==> src/rtl/alb_pkg.sv <==
// alb_pkg: shared types and constants for the ALB issue stage and its register file.
package alb_pkg;

    localparam int unsigned RegW  = 8;
    localparam int unsigned RegN  = 8;
    localparam int unsigned RegAw = 3;

    // Opcode encoding as driven on alb_mi
    typedef enum logic [1:0] {
        OpSub = 2'b00,
        OpAnd = 2'b01,
        OpAdd = 2'b10,
        OpOr  = 2'b11
    } alb_op_e;

    typedef enum logic [1:0] {
        CinZero   = 2'b00,
        CinOne    = 2'b01,
        CinStored = 2'b10,
        CinRsvd   = 2'b11
    } cin_sel_e;

    typedef enum logic [1:0] {
        StIdle  = 2'b00,
        StIssue = 2'b01,
        StWait  = 2'b10,
        StWb    = 2'b11
    } state_e;

    // Bit positions inside the {C,Z,N,V} flags vector
    localparam int unsigned FlagC = 3;
    localparam int unsigned FlagZ = 2;
    localparam int unsigned FlagN = 1;
    localparam int unsigned FlagV = 0;

endpackage

==> src/rtl/alb_regfile.sv <==
// alb_regfile: 8x8 register file, two async read ports, one sync write port, r0 reads zero.
// Optional macro ALB_ISSUE_DBG_EN adds a third combinational debug read port.
module alb_regfile
    import alb_pkg::*;
(
    input  logic            clk,
    input  logic            reset,
    input  logic [RegAw-1:0] raddr_a,
    output logic [RegW-1:0]  rdata_a,
    input  logic [RegAw-1:0] raddr_b,
    output logic [RegW-1:0]  rdata_b,
`ifdef ALB_ISSUE_DBG_EN
    input  logic [RegAw-1:0] dbg_addr,
    output logic [RegW-1:0]  dbg_data,
`endif
    input  logic            we,
    input  logic [RegAw-1:0] waddr,
    input  logic [RegW-1:0]  wdata
);

    logic [RegW-1:0] mem_q [RegN];

    // Storage: cleared on reset, writes to r0 dropped
    always_ff @(posedge clk or posedge reset) begin
        if (reset) begin
            for (int i = 0; i < int'(RegN); i++) begin
                mem_q[i] <= '0;
            end
        end else if (we && (waddr != '0)) begin
            mem_q[waddr] <= wdata;
        end
    end

    assign rdata_a = (raddr_a == '0) ? '0 : mem_q[raddr_a];
    assign rdata_b = (raddr_b == '0) ? '0 : mem_q[raddr_b];

`ifdef ALB_ISSUE_DBG_EN
    assign dbg_data = (dbg_addr == '0) ? '0 : mem_q[dbg_addr];
`endif

endmodule

==> src/rtl/alb_issue.sv <==
// alb_issue: single-instruction issue stage driving an external fixed-latency ALB.
// LDI writes the register file directly; ALB ops go IDLE -> ISSUE -> WAIT -> WB.
// Optional macro ALB_ISSUE_DBG_EN adds dbg_addr/dbg_data register-file read port.
module alb_issue
    import alb_pkg::*;
#(
    parameter int unsigned ALB_LAT = 1
) (
    input  logic       clk,
    input  logic       reset,
    input  logic       instr_valid,
    output logic       instr_ready,
    input  logic [1:0] instr_op,
    input  logic       instr_ld,
    input  logic [7:0] instr_imm,
    input  logic [2:0] instr_ra,
    input  logic [2:0] instr_rb,
    input  logic [2:0] instr_rd,
    input  logic [1:0] instr_cin_sel,
    output logic [7:0] alb_r,
    output logic [7:0] alb_s,
    output logic       alb_ci,
    output logic [1:0] alb_mi,
    input  logic [7:0] alb_f,
    input  logic       alb_co,
    input  logic       alb_zo,
    input  logic       alb_no,
    input  logic       alb_vo,
`ifdef ALB_ISSUE_DBG_EN
    input  logic [2:0] dbg_addr,
    output logic [7:0] dbg_data,
`endif
    output logic       wb_valid,
    output logic [2:0] wb_rd,
    output logic [7:0] wb_data,
    output logic [3:0] flags
);

    localparam logic [2:0] LatCnt = 3'(ALB_LAT);

    state_e     state_q, state_d;
    logic       accept;
    logic       ci_sel;

    alb_op_e    op_q;
    logic [2:0] ra_q, rb_q, rd_q;
    logic       ci_q;
    logic [2:0] cnt_q;

    logic [7:0] alb_r_q, alb_s_q;
    logic       alb_ci_q;
    logic [1:0] alb_mi_q;

    logic       wb_valid_q;
    logic [2:0] wb_rd_q;
    logic [7:0] wb_data_q;
    logic [3:0] flags_q;

    logic       rf_we;
    logic [2:0] rf_waddr;
    logic [7:0] rf_wdata;
    logic [7:0] rf_rdata_a, rf_rdata_b;

    alb_regfile u_regfile (
        .clk     (clk),
        .reset   (reset),
        .raddr_a (ra_q),
        .rdata_a (rf_rdata_a),
        .raddr_b (rb_q),
        .rdata_b (rf_rdata_b),
`ifdef ALB_ISSUE_DBG_EN
        .dbg_addr(dbg_addr),
        .dbg_data(dbg_data),
`endif
        .we      (rf_we),
        .waddr   (rf_waddr),
        .wdata   (rf_wdata)
    );

    assign accept = instr_valid & instr_ready;

    // FSM state register
    always_ff @(posedge clk or posedge reset) begin
        if (reset) begin
            state_q <= StIdle;
        end else begin
            state_q <= state_d;
        end
    end

    // FSM next-state logic
    always_comb begin
        state_d = state_q;
        case (state_q)
            StIdle:  if (accept && !instr_ld) state_d = StIssue;
            StIssue: state_d = StWait;
            StWait:  if (cnt_q == LatCnt) state_d = StWb;
            StWb:    state_d = StIdle;
            default: state_d = StIdle;
        endcase
    end

    // FSM outputs: handshake and register-file write port steering
    always_comb begin
        instr_ready = 1'b0;
        rf_we       = 1'b0;
        rf_waddr    = instr_rd;
        rf_wdata    = instr_imm;
        case (state_q)
            StIdle: begin
                instr_ready = 1'b1;
                rf_we       = instr_valid & instr_ld;
            end
            StWb: begin
                rf_we    = 1'b1;
                rf_waddr = rd_q;
                rf_wdata = alb_f;
            end
            default: ;
        endcase
    end

    // Carry-in chosen at accept time so a stored carry reflects flags then
    always_comb begin
        ci_sel = 1'b0;
        case (cin_sel_e'(instr_cin_sel))
            CinOne:    ci_sel = 1'b1;
            CinStored: ci_sel = flags_q[FlagC];
            default:   ci_sel = 1'b0;
        endcase
    end

    // Datapath: instruction latch, operand registers, latency counter, writeback and flags
    always_ff @(posedge clk or posedge reset) begin
        if (reset) begin
            op_q       <= OpSub;
            ra_q       <= '0;
            rb_q       <= '0;
            rd_q       <= '0;
            ci_q       <= 1'b0;
            cnt_q      <= '0;
            alb_r_q    <= '0;
            alb_s_q    <= '0;
            alb_ci_q   <= 1'b0;
            alb_mi_q   <= '0;
            wb_valid_q <= 1'b0;
            wb_rd_q    <= '0;
            wb_data_q  <= '0;
            flags_q    <= '0;
        end else begin
            wb_valid_q <= 1'b0;
            if (accept && instr_ld) begin
                wb_valid_q <= 1'b1;
                wb_rd_q    <= instr_rd;
                wb_data_q  <= instr_imm;
            end
            if (accept && !instr_ld) begin
                op_q <= alb_op_e'(instr_op);
                ra_q <= instr_ra;
                rb_q <= instr_rb;
                rd_q <= instr_rd;
                ci_q <= ci_sel;
            end
            if (state_q == StIssue) begin
                // Operands stay registered until the next ALB issue
                alb_r_q  <= rf_rdata_a;
                alb_s_q  <= rf_rdata_b;
                alb_ci_q <= ci_q;
                alb_mi_q <= op_q;
                cnt_q    <= 3'd1;
            end
            if (state_q == StWait) begin
                cnt_q <= cnt_q + 3'd1;
            end
            if (state_q == StWb) begin
                wb_valid_q     <= 1'b1;
                wb_rd_q        <= rd_q;
                wb_data_q      <= alb_f;
                flags_q[FlagC] <= alb_co;
                flags_q[FlagZ] <= alb_zo;
                flags_q[FlagN] <= alb_no;
                flags_q[FlagV] <= alb_vo;
            end
        end
    end

    assign alb_r    = alb_r_q;
    assign alb_s    = alb_s_q;
    assign alb_ci   = alb_ci_q;
    assign alb_mi   = alb_mi_q;
    assign wb_valid = wb_valid_q;
    assign wb_rd    = wb_rd_q;
    assign wb_data  = wb_data_q;
    assign flags    = flags_q;

endmodule

==> config.mk <==
export PLATFORM = ihp-sg13g2
export DESIGN_NAME = alb_issue
export DESIGN_NICKNAME = d
export VERILOG_FILES = /design/src/rtl/alb_pkg.sv /design/src/rtl/alb_regfile.sv /design/src/rtl/alb_issue.sv
export SDC_FILE = /design/constraint.sdc
export NUM_CORES = 1
export LEC_CHECK = 0
export ABC_AREA = 1
export BUFFER_PORTS_ARGS = -buffer_cell sg13g2_buf_2
export CORE_AREA = 25 25 198 201
export CTS_CLUSTER_SIZE = 8
export DETAILED_ROUTE_END_ITERATION = 10
export DIE_AREA = 0 0 223 226
export HOLD_SLACK_MARGIN = 0.03
export SLEW_MARGIN = 15
export SYNTH_ARGS = -nofsm -noshare
export SYNTH_HDL_FRONTEND = slang
export SYNTH_HIERARCHICAL = 1
export SYNTH_SLANG_ARGS = --single-unit
==> constraint.sdc <==
create_clock -name clk -period 4.1 [get_ports clk]
set_input_delay 0.205 -clock clk [delete_from_list [all_inputs] [get_ports clk]]
set_output_delay 0.205 -clock clk [all_outputs]
set_load 0.01 [all_outputs]
==> results of run 1 <==
[through the flow]
step	utilization	setup WS [ns]	area, µm²	total power, W	hold WS [ns]
finish	0.3892	2.456	11660	0.004503	0.07245
global route	0.3892	2.184	11660	0.004783	0.05122
CTS	0.3892	2.443	11660	0.004536	0.05508
detailed placement	0.3635	2.467	10890	0.003645	0.2875
global placement	0.3635	2.525	10890	0.003622	0.2794
floorplan	-	2.706	10300	0.003234	0.2657
[cells in the mapped netlist, drive strengths merged]
cell type  instances
nor2b              1
dfrbpq           108
a21oi             18
nand4              1
buf               36
nand2            258
nor3               3
nand3             63
nor2              57
nand2b             1
a21o               1
o21ai             65
inv               53
mux2              22
nand3b             1
[critical path, delay by kind of cell, from the launching register on]
family                 cells  cell delay, ns
buffers and inverters      5            0.92
AO/OA/AOI/OAI              2            0.22
flip-flops                 1            0.21
AND/OR/NAND/NOR            2            0.16
[layout make-up]
type | instances | share of cell area
Clock buffer | 17 | 0.06425
Clock inverter | 4 | 0.001867
Inverter | 53 | 0.02536
Multi-Input combinational cell | 491 | 0.3603
Sequential cell | 108 | 0.4536
Timing Repair Buffer | 134 | 0.09459
[worst paths after layout]
check	start	endpoint	cells after the start
worst max-delay path	state_q[0]$_DFFE_PP0P_	u_regfile/mem_q[49]$_DFFE_PP0P_	9
worst min register to register	op_q[1]$_DFFE_PP0P_	op_q[1]$_DFFE_PP0P_	2
worst max register to register	state_q[0]$_DFFE_PP0P_	u_regfile/mem_q[49]$_DFFE_PP0P_	9
max in group asynchronous	reset	u_regfile/mem_q[46]$_DFFE_PP0P_	5
worst min-delay path	instr_op[0]	op_q[0]$_DFFE_PP0P_	3
min in group asynchronous	reset	ra_q[0]$_DFFE_PP0P_	2
[logic make-up after synthesis]
logic type,after synthesis,synth area share
AOI/OAI and AO/OA,84,0.07541
buffers and inverters,89,0.07822
DFF,108,0.5137
muxes,22,0.03876
and+or+nand+nor,385,0.2939
[routing by layer]
layer,share of wire,global-route usage,wire length (µm),vias to the layer above
Metal5,0,0,0,-
Metal2,0.46,0.1250,9650,2080
Metal3,0.51,0.1039,10610,95
Metal1,-,-,-,2504
Metal4,0.034,0.001037,718,0
[power breakdown]
part	internal [W]	switching [W]	total, W
sequential	0.00211	0.000241	0.00235
combinational	0.000512	0.000754	0.00127
clock	0.000587	0.000294	0.000882
total	0.00321	0.00129	0.00450
[sequential cells by signal (all words and copies together), names as in the netlist]
name             cells
rd_q                 3
wb_rd                3
alb_ci               1
alb_mi               2
rb_q                 3
ra_q                 3
ci_q                 1
wb_valid             1
alb_r                8
wb_data              8
cnt_q                3
op_q                 2
alb_s                8
state_q              2
flags                4
u_regfile/mem_q     56
==> results.md, run 1 <==
* WP data arrival at 1.80 ns
* Ordered list of cells on the worst path: nand2_2 -> buf_1 -> buf_1 -> buf_1 -> buf_1 -> nand2_1 -> o21ai_1 -> inv_1 -> o21ai_1
* GP Congestion at ~0.52
* Initial DRC Count at 223
* Die span in x at 223 µm
* Post-Syn Instances at 688
* Average routed wire per standard cell at 26.00 µm
* Clock-pin slew reported for the worst setup and hold paths after clock tree synthesis at around 0.030 ns
* CTS H-tree depth at 4
* NumNets Final at 842
* Leakage dissipation at approximately 1200 nW
* Worst clock skew at 0.004542 ns
* Yosys warning total at 4
* Final Slew Violations at 0
* Average cell area after synthesis at 14.97 µm²
* Fraction of final layout cells with drive strength greater than 1 at 0.1487
* Highest fanout seen on the critical path at 8
* Setup TNS after final layout at 0 ns
* Final period demand of the worst path at 1.644 ns
* Input/output buffers at 72
* Number of cells in the finished layout apart from fillers at 807
* Antenna violations before repair at 0
* Flop-to-flop setup slack at 2.46 ns
* DRC Markers at 0
* Footprint of the multi-input gates at 4202 µm²
* Placement Rows at 46
* First-pass GRT wire length at 32560 µm
* Most used cells in the layout excluding fill and tap cells: sg13g2_nand2_1, sg13g2_dfrbpq_1, sg13g2_buf_2
* Tap Cells at 0
* I/O pins at 73
* Slew at the pin closest to its max-slew limit at 0.3483 ns
* Relative slew slack at 0.8611
* Sequential fraction of the synthesis area at 0.5137
* Count of buffers added by post-CTS timing repair for setup at 0
* Antenna Diode Count at 0
* Count of different cell masters after synthesis at 23
* Core area at 29960 µm²
* Clock tree from TritonCTS: done
* Clock sink count at 108
* Slowest cell on the critical path: sg13g2_inv_1
* Cell types with the largest area share after synthesis: sg13g2_dfrbpq_1, sg13g2_nand2_1, sg13g2_o21ai_1, sg13g2_nand3_1, sg13g2_mux2_1
* Outcome: complete, but fails checks
* Number of buffers inserted during clock tree synthesis at 17
* Cell repeated most along the worst path: sg13g2_buf_1
* Quantity of gates resized following cts at 0
* Clock root buffer: sg13g2_buf_8
* DR vias at ~4700
* Worst-skew pair later-pin latency at roughly 0.3 ns
* Post-Synthesis Net Count at roughly 730
* Cell taking the most area after synthesis: sg13g2_dfrbpq_1
* Pins over their fanout limit at 1
* Post-Route WL at 20980 µm
* Vias/cell at 5.798
* Filler instances at approximately 1900
* Number of search-and-repair iterations in the first detailed-routing pass at 4
* Number of buffers on the longest clock path at 2
* Number of cells in the design after placement at approximately 790
* Total standard cell area after synthesis at 10300 µm²
* Area grow syn2layout at 13.25%
* Chip Height at 226 µm
* Largest net degree at the start of global routing at 17
* Number of endpoints with negative hold slack in the final report at 0
* Failing checks: max-fanout violations
* Element type at the critical path end: flop
* Setup violation total in the final timing report at 0
* Post-DP HPWL at 17110 µm
* Vias in the first global route at 4837
* Kind of critical path: reg2reg
* Maximum cell stage delay along the critical path at 0.22 ns
* Final cycle utilization of the critical path at 0.4010
* Synth Register Bits at 108
* Remaining antenna violation count at 0
* Setup repair after global routing missed its margin: false
* Tot GR Track Use at 0.05709
* Critical Path RT at 4.26 ns
* Fmax at 608.2 MHz
* Worst voltage drop across the vdd grid at 12.00 mV
* Initial cell density of the core at 0.3437
* Die Footprint at between 50000 and 60000 µm²
* Startpoint type of the worst setup path: flop
* Cts-stage hold buffer count at 0
* Total grt overflow at 0
* Post-synth top area share at 0.5137
* Total area of sequential cells at between 5000 and 6000 µm²
* Hold/Removal Path Class: in2reg
* Most frequent standard cell in the layout excluding fill and tap cells: sg13g2_nand2_1
* Power Density at 386.1 nW/µm²
* MaxCap Viol Count at 0
(Power assumes the default switching activity.)
==> run 2: changes to the inputs <==
==> constraint.sdc (replaced) <==
create_clock -name clk -period 1.4 [get_ports clk]
set_input_delay 0.07 -clock clk [delete_from_list [all_inputs] [get_ports clk]]
set_output_delay 0.07 -clock clk [all_outputs]
set_load 0.01 [all_outputs]
==> run 2 against run 1 <==
The flow still finishes with violations (max-fanout violations). Register-to-register slack got worse by 2.3 ns. Hold slack got worse by 0.010 ns. Largest cell class unchanged. Critical endpoint is now u_regfile/mem_q[41]$_DFFE_PP0P_. Worst setup slack lost 2.3 ns. Die area is the same.
==> results.md, run 2 (synthesized netlist as in run 1, its figures left out) <==
* Outcome: complete, but fails checks
* Failing checks: max-fanout violations
* Relative slew slack at 0.8819
* Power Density at 1089 nW/µm²
* Worst path buffer plus inverter count at 2
* Last element of the critical path: u_regfile/mem_q[41]$_DFFE_PP0P_
* Largest net degree at the start of global routing at 17
* NumNets Final at 900
* I/O pins at 73
* Average routed wire per standard cell at 25.17 µm
* Number of logic stages on the critical path including buffering at 7
* Antenna Diode Count at 0
* Vias/cell at 5.718
* First-pass GRT wire length at between 30000 and 40000 µm
* Post-DP HPWL at about 17000 µm
* Place WS at around 0.034 ns
* Crit path from: state_q[0]$_DFFE_PP0P_
* Pins over their fanout limit at 1
* End of the worst register-to-register path: u_regfile/mem_q[41]$_DFFE_PP0P_
* Setup TNS after final layout at 0 ns
* Initial cell density of the core at 0.3437
* Fraction of Metal4 tracks used by global routing at 0.002505
* WP data arrival at 1.45 ns
* Net switching fraction of the power at 0.2888
* Clk pwr share at 0.194
* Placement-stage cell area at 11120 µm²
* Worst clock skew at 0.008596 ns
* Core area at 29960 µm²
* Register ranked first by flip-flop count: u_regfile/mem_q
* Number of buffers on the longest clock path at 2
* Clock tree from TritonCTS: done
* Fraction of final layout cells with drive strength greater than 1 at 0.1665
* Post-Route WL at 21770 µm
* Area grow syn2layout at 19.79%
* Worst voltage drop across the vdd grid at roughly 22 mV
* Origin of the critical flop-to-flop path: state_q[0]$_DFFE_PP0P_
* Antenna violations before repair at 0
* Slew at the pin closest to its max-slew limit at approximately 0.30 ns
* DR vias at 4946
* Worst R2R Path Depth at 7
* Final period demand of the worst path at 1.282 ns
* CTS H-tree depth at 4
* Number of endpoints with negative hold slack in the final report at 0
* Filler instances at about 1900
* Tap Cells at 0
* Most frequent standard cell in the layout excluding fill and tap cells: sg13g2_nand2_1
* Reg power frac at 0.514
* Flop-to-flop setup slack at 0.12 ns
* GR peak layer: Metal2
* GP Congestion at 0.5124
* Hold/Removal Path Class: in2reg
* Slowest cell on the critical path: sg13g2_dfrbpq_1
* DRC Markers at 0
* Top cell family by delay on the critical path: simple AND/OR/NAND/NOR gates
* Final cycle utilization of the critical path at 0.9159
* Power dissipated by switching net loads at 0.003879 W
* Die Footprint at 50400 µm²
* Number of flip-flops in the largest register at between 50 and 60
* Remaining antenna violation count at 0
* Fmax at 779.9 MHz
* Metal2 track demand over resource at 0.1252
* Global-route Metal3 utilization at 0.1075
* Setup violation total in the final timing report at 0
* Setup repair after global routing missed its margin: true
* Input/output buffers at 72
* Clock sink count at 108
* Clock-pin slew reported for the worst setup and hold paths after clock tree synthesis at 0.03 ns
* Internal power of the cells at 0.009549 W
* Kind of critical path: reg2reg
* Element type at the critical path end: flop
* Cell area after layout at 12340 µm²
* Chip Height at 226 µm
* Maximum cell stage delay along the critical path at 0.22 ns
* Vias in the first global route at 5018
* Initial DRC Count at 216
* Placement Rows at 46
* Most used cells in the layout excluding fill and tap cells: sg13g2_nand2_1, sg13g2_dfrbpq_1, sg13g2_buf_2
* Final Slew Violations at 0
* Combinational cell fraction of total power at 0.291
* Number of search-and-repair iterations in the first detailed-routing pass at 4
* Die span in x at 223 µm
* Worst-skew pair later-pin latency at roughly 0.30 ns
* Highest fanout seen on the critical path at 8
* Total grt overflow at 0
* Leakage dissipation at 1168 nW
* MaxCap Viol Count at 0
* Ordered list of cells on the worst path: nand2_2 -> buf_2 -> nand2_2 -> nor2b_2 -> nand3_1 -> buf_2 -> o21ai_1
* Beginning of the worst hold path: instr_valid
* Critical Path RT at around 1.6 ns
* Final WS setup at 0.1178 ns
* Tot GR Track Use at 0.05847
* Number of buffers inserted during clock tree synthesis at 17
* Startpoint type of the worst setup path: flop
* Clock root buffer: sg13g2_buf_8
[run 2: changes by cell type in the layout (fill, tap and decap cells not counted), sizes merged]
cell         change
buf             +39
dlygate4sd3     +19
[run 2: per-layer routing]
metal	up-vias	routed length (µm)	share of wire
Metal5	-	0	0
Metal1	2623	-	-
Metal3	100	10830	0.50
Metal4	0	755	0.035
Metal2	2223	10190	0.47
[run 2: timing repair]
| item | 4_1_cts | 5_1_grt |
|---|---|---|
| setup buffers | 0 | 14 |
| gates resized for setup | 0 | 12 |
| hold buffers | 19 | 0 |
| endpoints found under the setup margin | 0 | 47 |
| endpoints found under the hold margin | 16 | 0 |
[run 2: layout make-up]
| class | instances | area, µm² | share of cell area |
|---|---|---|---|
| flip-flops and latches | 108 | 5291 | 0.4289 |
| multi-input cells | 491 | 4202 | 0.3406 |
| repair buffers | 192 | 1771 | 0.1436 |
| inverters | 53 | 301.2 | 0.02442 |
| clock inverters | 4 | 21.77 | 0.001765 |
| clock buffers | 17 | 749.3 | 0.06074 |
[run 2: metrics by stage]
step,std cells,hold slack (ns),util,power [W]
3_5_place_dp,811,0.2392,0.3710,0.01078
4_1_cts,851,0.04042,0.4070,0.01345
3_3_place_gp,811,0.2343,0.3710,0.01071
2_1_floorplan,688,0.1694,-,0.009471
6_report,865,0.06232,0.4117,0.01343
5_1_grt,865,0.04797,0.4117,0.01423
[run 2: worst min-delay path by stage]
stage,endpoint,slack (ns),cells after the start
4_1_cts,op_q[0]$_DFFE_PP0P_,0.04,4
3_3_place_gp,op_q[0]$_DFFE_PP0P_,0.23,3
6_report,op_q[0]$_DFFE_PP0P_,0.06,4
3_5_place_dp,op_q[0]$_DFFE_PP0P_,0.24,3
5_1_grt,op_q[0]$_DFFE_PP0P_,0.05,4
2_1_floorplan,op_q[0]$_DFFE_PP0P_,0.17,2
[run 2: power groups by stage]
stage	Combinational [W]	Clock, W	Sequential (W)
CTS	0.00388	0.00264	0.00692
detailed placement	0.00382	0	0.00696
floorplan	0.00275	0	0.00672
global route	0.00442	0.00274	0.00707
finish	0.00391	0.00261	0.00691
global placement	0.00375	0	0.00695
[run 2: tightest hold or removal path, delay by kind of cell]
family,cells,cell delay (ns)
compound gates,1,0.07
buf+inv,1,0.07
simple gates,2,0.09
==> run 3: changes to the inputs <==
--- a/config.mk
+++ b/config.mk
@@ -7,10 +7,10 @@
 export LEC_CHECK = 0
 export ABC_AREA = 1
 export BUFFER_PORTS_ARGS = -buffer_cell sg13g2_buf_2
-export CORE_AREA = 25 25 198 201
+export CORE_AREA = 25 25 187 190
 export CTS_CLUSTER_SIZE = 8
 export DETAILED_ROUTE_END_ITERATION = 10
-export DIE_AREA = 0 0 223 226
+export DIE_AREA = 0 0 212 215
 export HOLD_SLACK_MARGIN = 0.03
 export SLEW_MARGIN = 15
 export SYNTH_ARGS = -nofsm -noshare
==> run 3 against run 2 <==
The run still ends with max-fanout violations unresolved. Clock power about the same. Cell area about the same. Worst setup slack worse by 0.046 ns. Maximum frequency down 3.4%. Wire length down 1.4%. Non-clock buffer count down 7. Combinational power down 1%. Cell count down 0.81%. Utilization up 5.9 points. Critical path depth up 2. Clock skew down 0.0046 ns. Critical endpoint is now u_regfile/mem_q[52]$_DFFE_PP0P_. Highest routed layer unchanged.
==> results.md, run 3 (synthesized netlist as in run 1, its figures left out) <==
* Average routed wire per standard cell at 25.01 µm
* Number of buffers inserted during clock tree synthesis at 17
* DR vias at 4849
* Pins over their fanout limit at 1
* Footprint of the multi-input gates at approximately 4200 µm²
* Final period demand of the worst path at 1.328 ns
* Worst clock skew at ~0.004 ns
* Register ranked first by flip-flop count: u_regfile/mem_q
* Beginning of the worst hold path: instr_valid
* Origin of the critical flop-to-flop path: state_q[0]$_DFFE_PP0P_
* Power Density at about 1100 nW/µm²
* Placement Rows at 43
* Cell area after layout at around 12000 µm²
* Most frequent standard cell in the layout excluding fill and tap cells: sg13g2_nand2_1
* Failing checks: max-fanout violations
* Clock tree from TritonCTS: done
* Critical Path RT at 1.56 ns
* Antenna violations before repair at 0
* Crit path from: state_q[0]$_DFFE_PP0P_
* Final cycle utilization of the critical path at 0.9484
* Vias/cell at 5.652
* Slew at the pin closest to its max-slew limit at 0.3615 ns
* Tap Cells at 0
* Leakage dissipation at 943.2 nW
* DRC Markers at 0
* Initial DRC Count at between 200 and 250
* Clock root buffer: sg13g2_buf_8
* Hold/Removal Path Class: in2reg
* Core area at 26210 µm²
* Worst-skew pair later-pin latency at 0.29 ns
* Antenna Diode Count at 0
* Die Footprint at 45580 µm²
* CTS H-tree depth at 4
* Placement-stage cell area at between 10000 and 15000 µm²
* Clock-pin slew reported for the worst setup and hold paths after clock tree synthesis at 0.03 ns
* Input/output buffers at 72
* Element type at the critical path end: flop
* Filler instances at approximately 1500
* Relative slew slack at 0.8558
* Chip Height at 215 µm
* Post-DP HPWL at 17150 µm
* NumNets Final at 893
* Setup repair after global routing missed its margin: true
* First-pass GRT wire length at 33290 µm
* Number of flip-flops in the largest register at 56
* Number of endpoints with negative hold slack in the final report at 0
* WP data arrival at 1.49 ns
* Startpoint type of the worst setup path: flop
* Worst voltage drop across the vdd grid at 21.65 mV
* MaxCap Viol Count at 0
* Clock sink count at around 110
* Remaining antenna violation count at 0
* Largest net degree at the start of global routing at 17
* Tot GR Track Use at 0.06425
* Area grow syn2layout at 19.75%
* Number of search-and-repair iterations in the first detailed-routing pass at 4
* Final Slew Violations at 0
* Highest fanout seen on the critical path at 8
* Post-route total power at 0.01337 W
* Initial cell density of the core at 0.3929
* Total grt overflow at 0
* Fmax at 753.1 MHz
* Fraction of final layout cells with drive strength greater than 1 at 0.1702
* Most used cells in the layout excluding fill and tap cells: sg13g2_nand2_1, sg13g2_dfrbpq_1, sg13g2_buf_2
* Number of buffers on the longest clock path at 2
* GP Congestion at 0.5438
* Outcome: complete, but fails checks
* Vias in the first global route at 5031
* Setup violation total in the final timing report at 0
* Die span in x at 212 µm
* Total area of sequential cells at 5291 µm²
* I/O pins at 73
* Kind of critical path: reg2reg
* Post-Route WL at about 21000 µm
## run 3: cell count changes in the layout (fill, tap and decap cells not counted), sizes merged
cell and change:
buf -6, dlygate4sd3 -1
## run 3: critical path, stage by stage (launching register included)
cell             delay (ns)
sg13g2_dfrbpq_1        0.22
sg13g2_nand2_2         0.10
sg13g2_buf_1           0.11
sg13g2_o21ai_1         0.17
sg13g2_inv_1           0.12
sg13g2_nand4_1         0.07
sg13g2_buf_4           0.12
sg13g2_buf_1           0.16
sg13g2_nand2_1         0.09
sg13g2_o21ai_1         0.05
## run 3: path summary, 6_finish.rpt
kind	depth (start not counted)	endpoint	slack, ns
max	9	u_regfile/mem_q[52]$_DFFE_PP0P_	0.07
min	4	op_q[0]$_DFFE_PP0P_	0.07
min reg2reg	2	op_q[1]$_DFFE_PP0P_	0.29
max in group asynchronous	5	u_regfile/mem_q[27]$_DFFE_PP0P_	0.67
max reg2reg	9	u_regfile/mem_q[52]$_DFFE_PP0P_	0.07
min in group asynchronous	2	u_regfile/mem_q[5]$_DFFE_PP0P_	0.12
## run 3: timing repair
item / 4_1_cts / 5_1_grt
hold buffers: 18 / 0
setup buffers: 0 / 5
gates resized for setup: 0 / 12
endpoints found under the hold margin: 16 / 0
setup endpoints to repair: 0 / 43
## run 3: final cells by class
type,instances,share of cell area
clock buffer,17,0.06076
clock inverter,4,0.001765
timing repair buffer,185,0.1429
sequential,108,0.4290
inverter,53,0.02486
multi-input combinational,491,0.3407
## run 3: through the flow
step / instances / setup TNS [ns] / hold WS [ns] / setup WS [ns] / utilization
CTS: 853 / 0 / 0.04835 / 0.05122 / 0.4671
global placement: 812 / 0 / 0.2362 / 0.1017 / 0.4259
global route: 858 / -0.1306 / 0.06727 / -0.02916 / 0.4704
finish: 858 / 0 / 0.06863 / 0.07223 / 0.4704
detailed placement: 814 / 0 / 0.2476 / 0.06421 / 0.4264
floorplan: 688 / 0 / 0.1694 / 0.1069 / -
## run 3: power by group
group          internal [W]  switching, W
combinational       0.00164       0.00222
sequential          0.00619      0.000722
clock               0.00172      0.000871
total               0.00955       0.00382
## run 3: per-layer routing
| metal | global-route usage | wire [µm] | up-vias |
|---|---|---|---|
| Metal1 | - | - | 2607 |
| Metal4 | 0.001466 | 538 | 0 |
| Metal5 | 0 | 0 | - |
| Metal3 | 0.1199 | 11010 | 77 |
| Metal2 | 0.1371 | 9909 | 2165 |
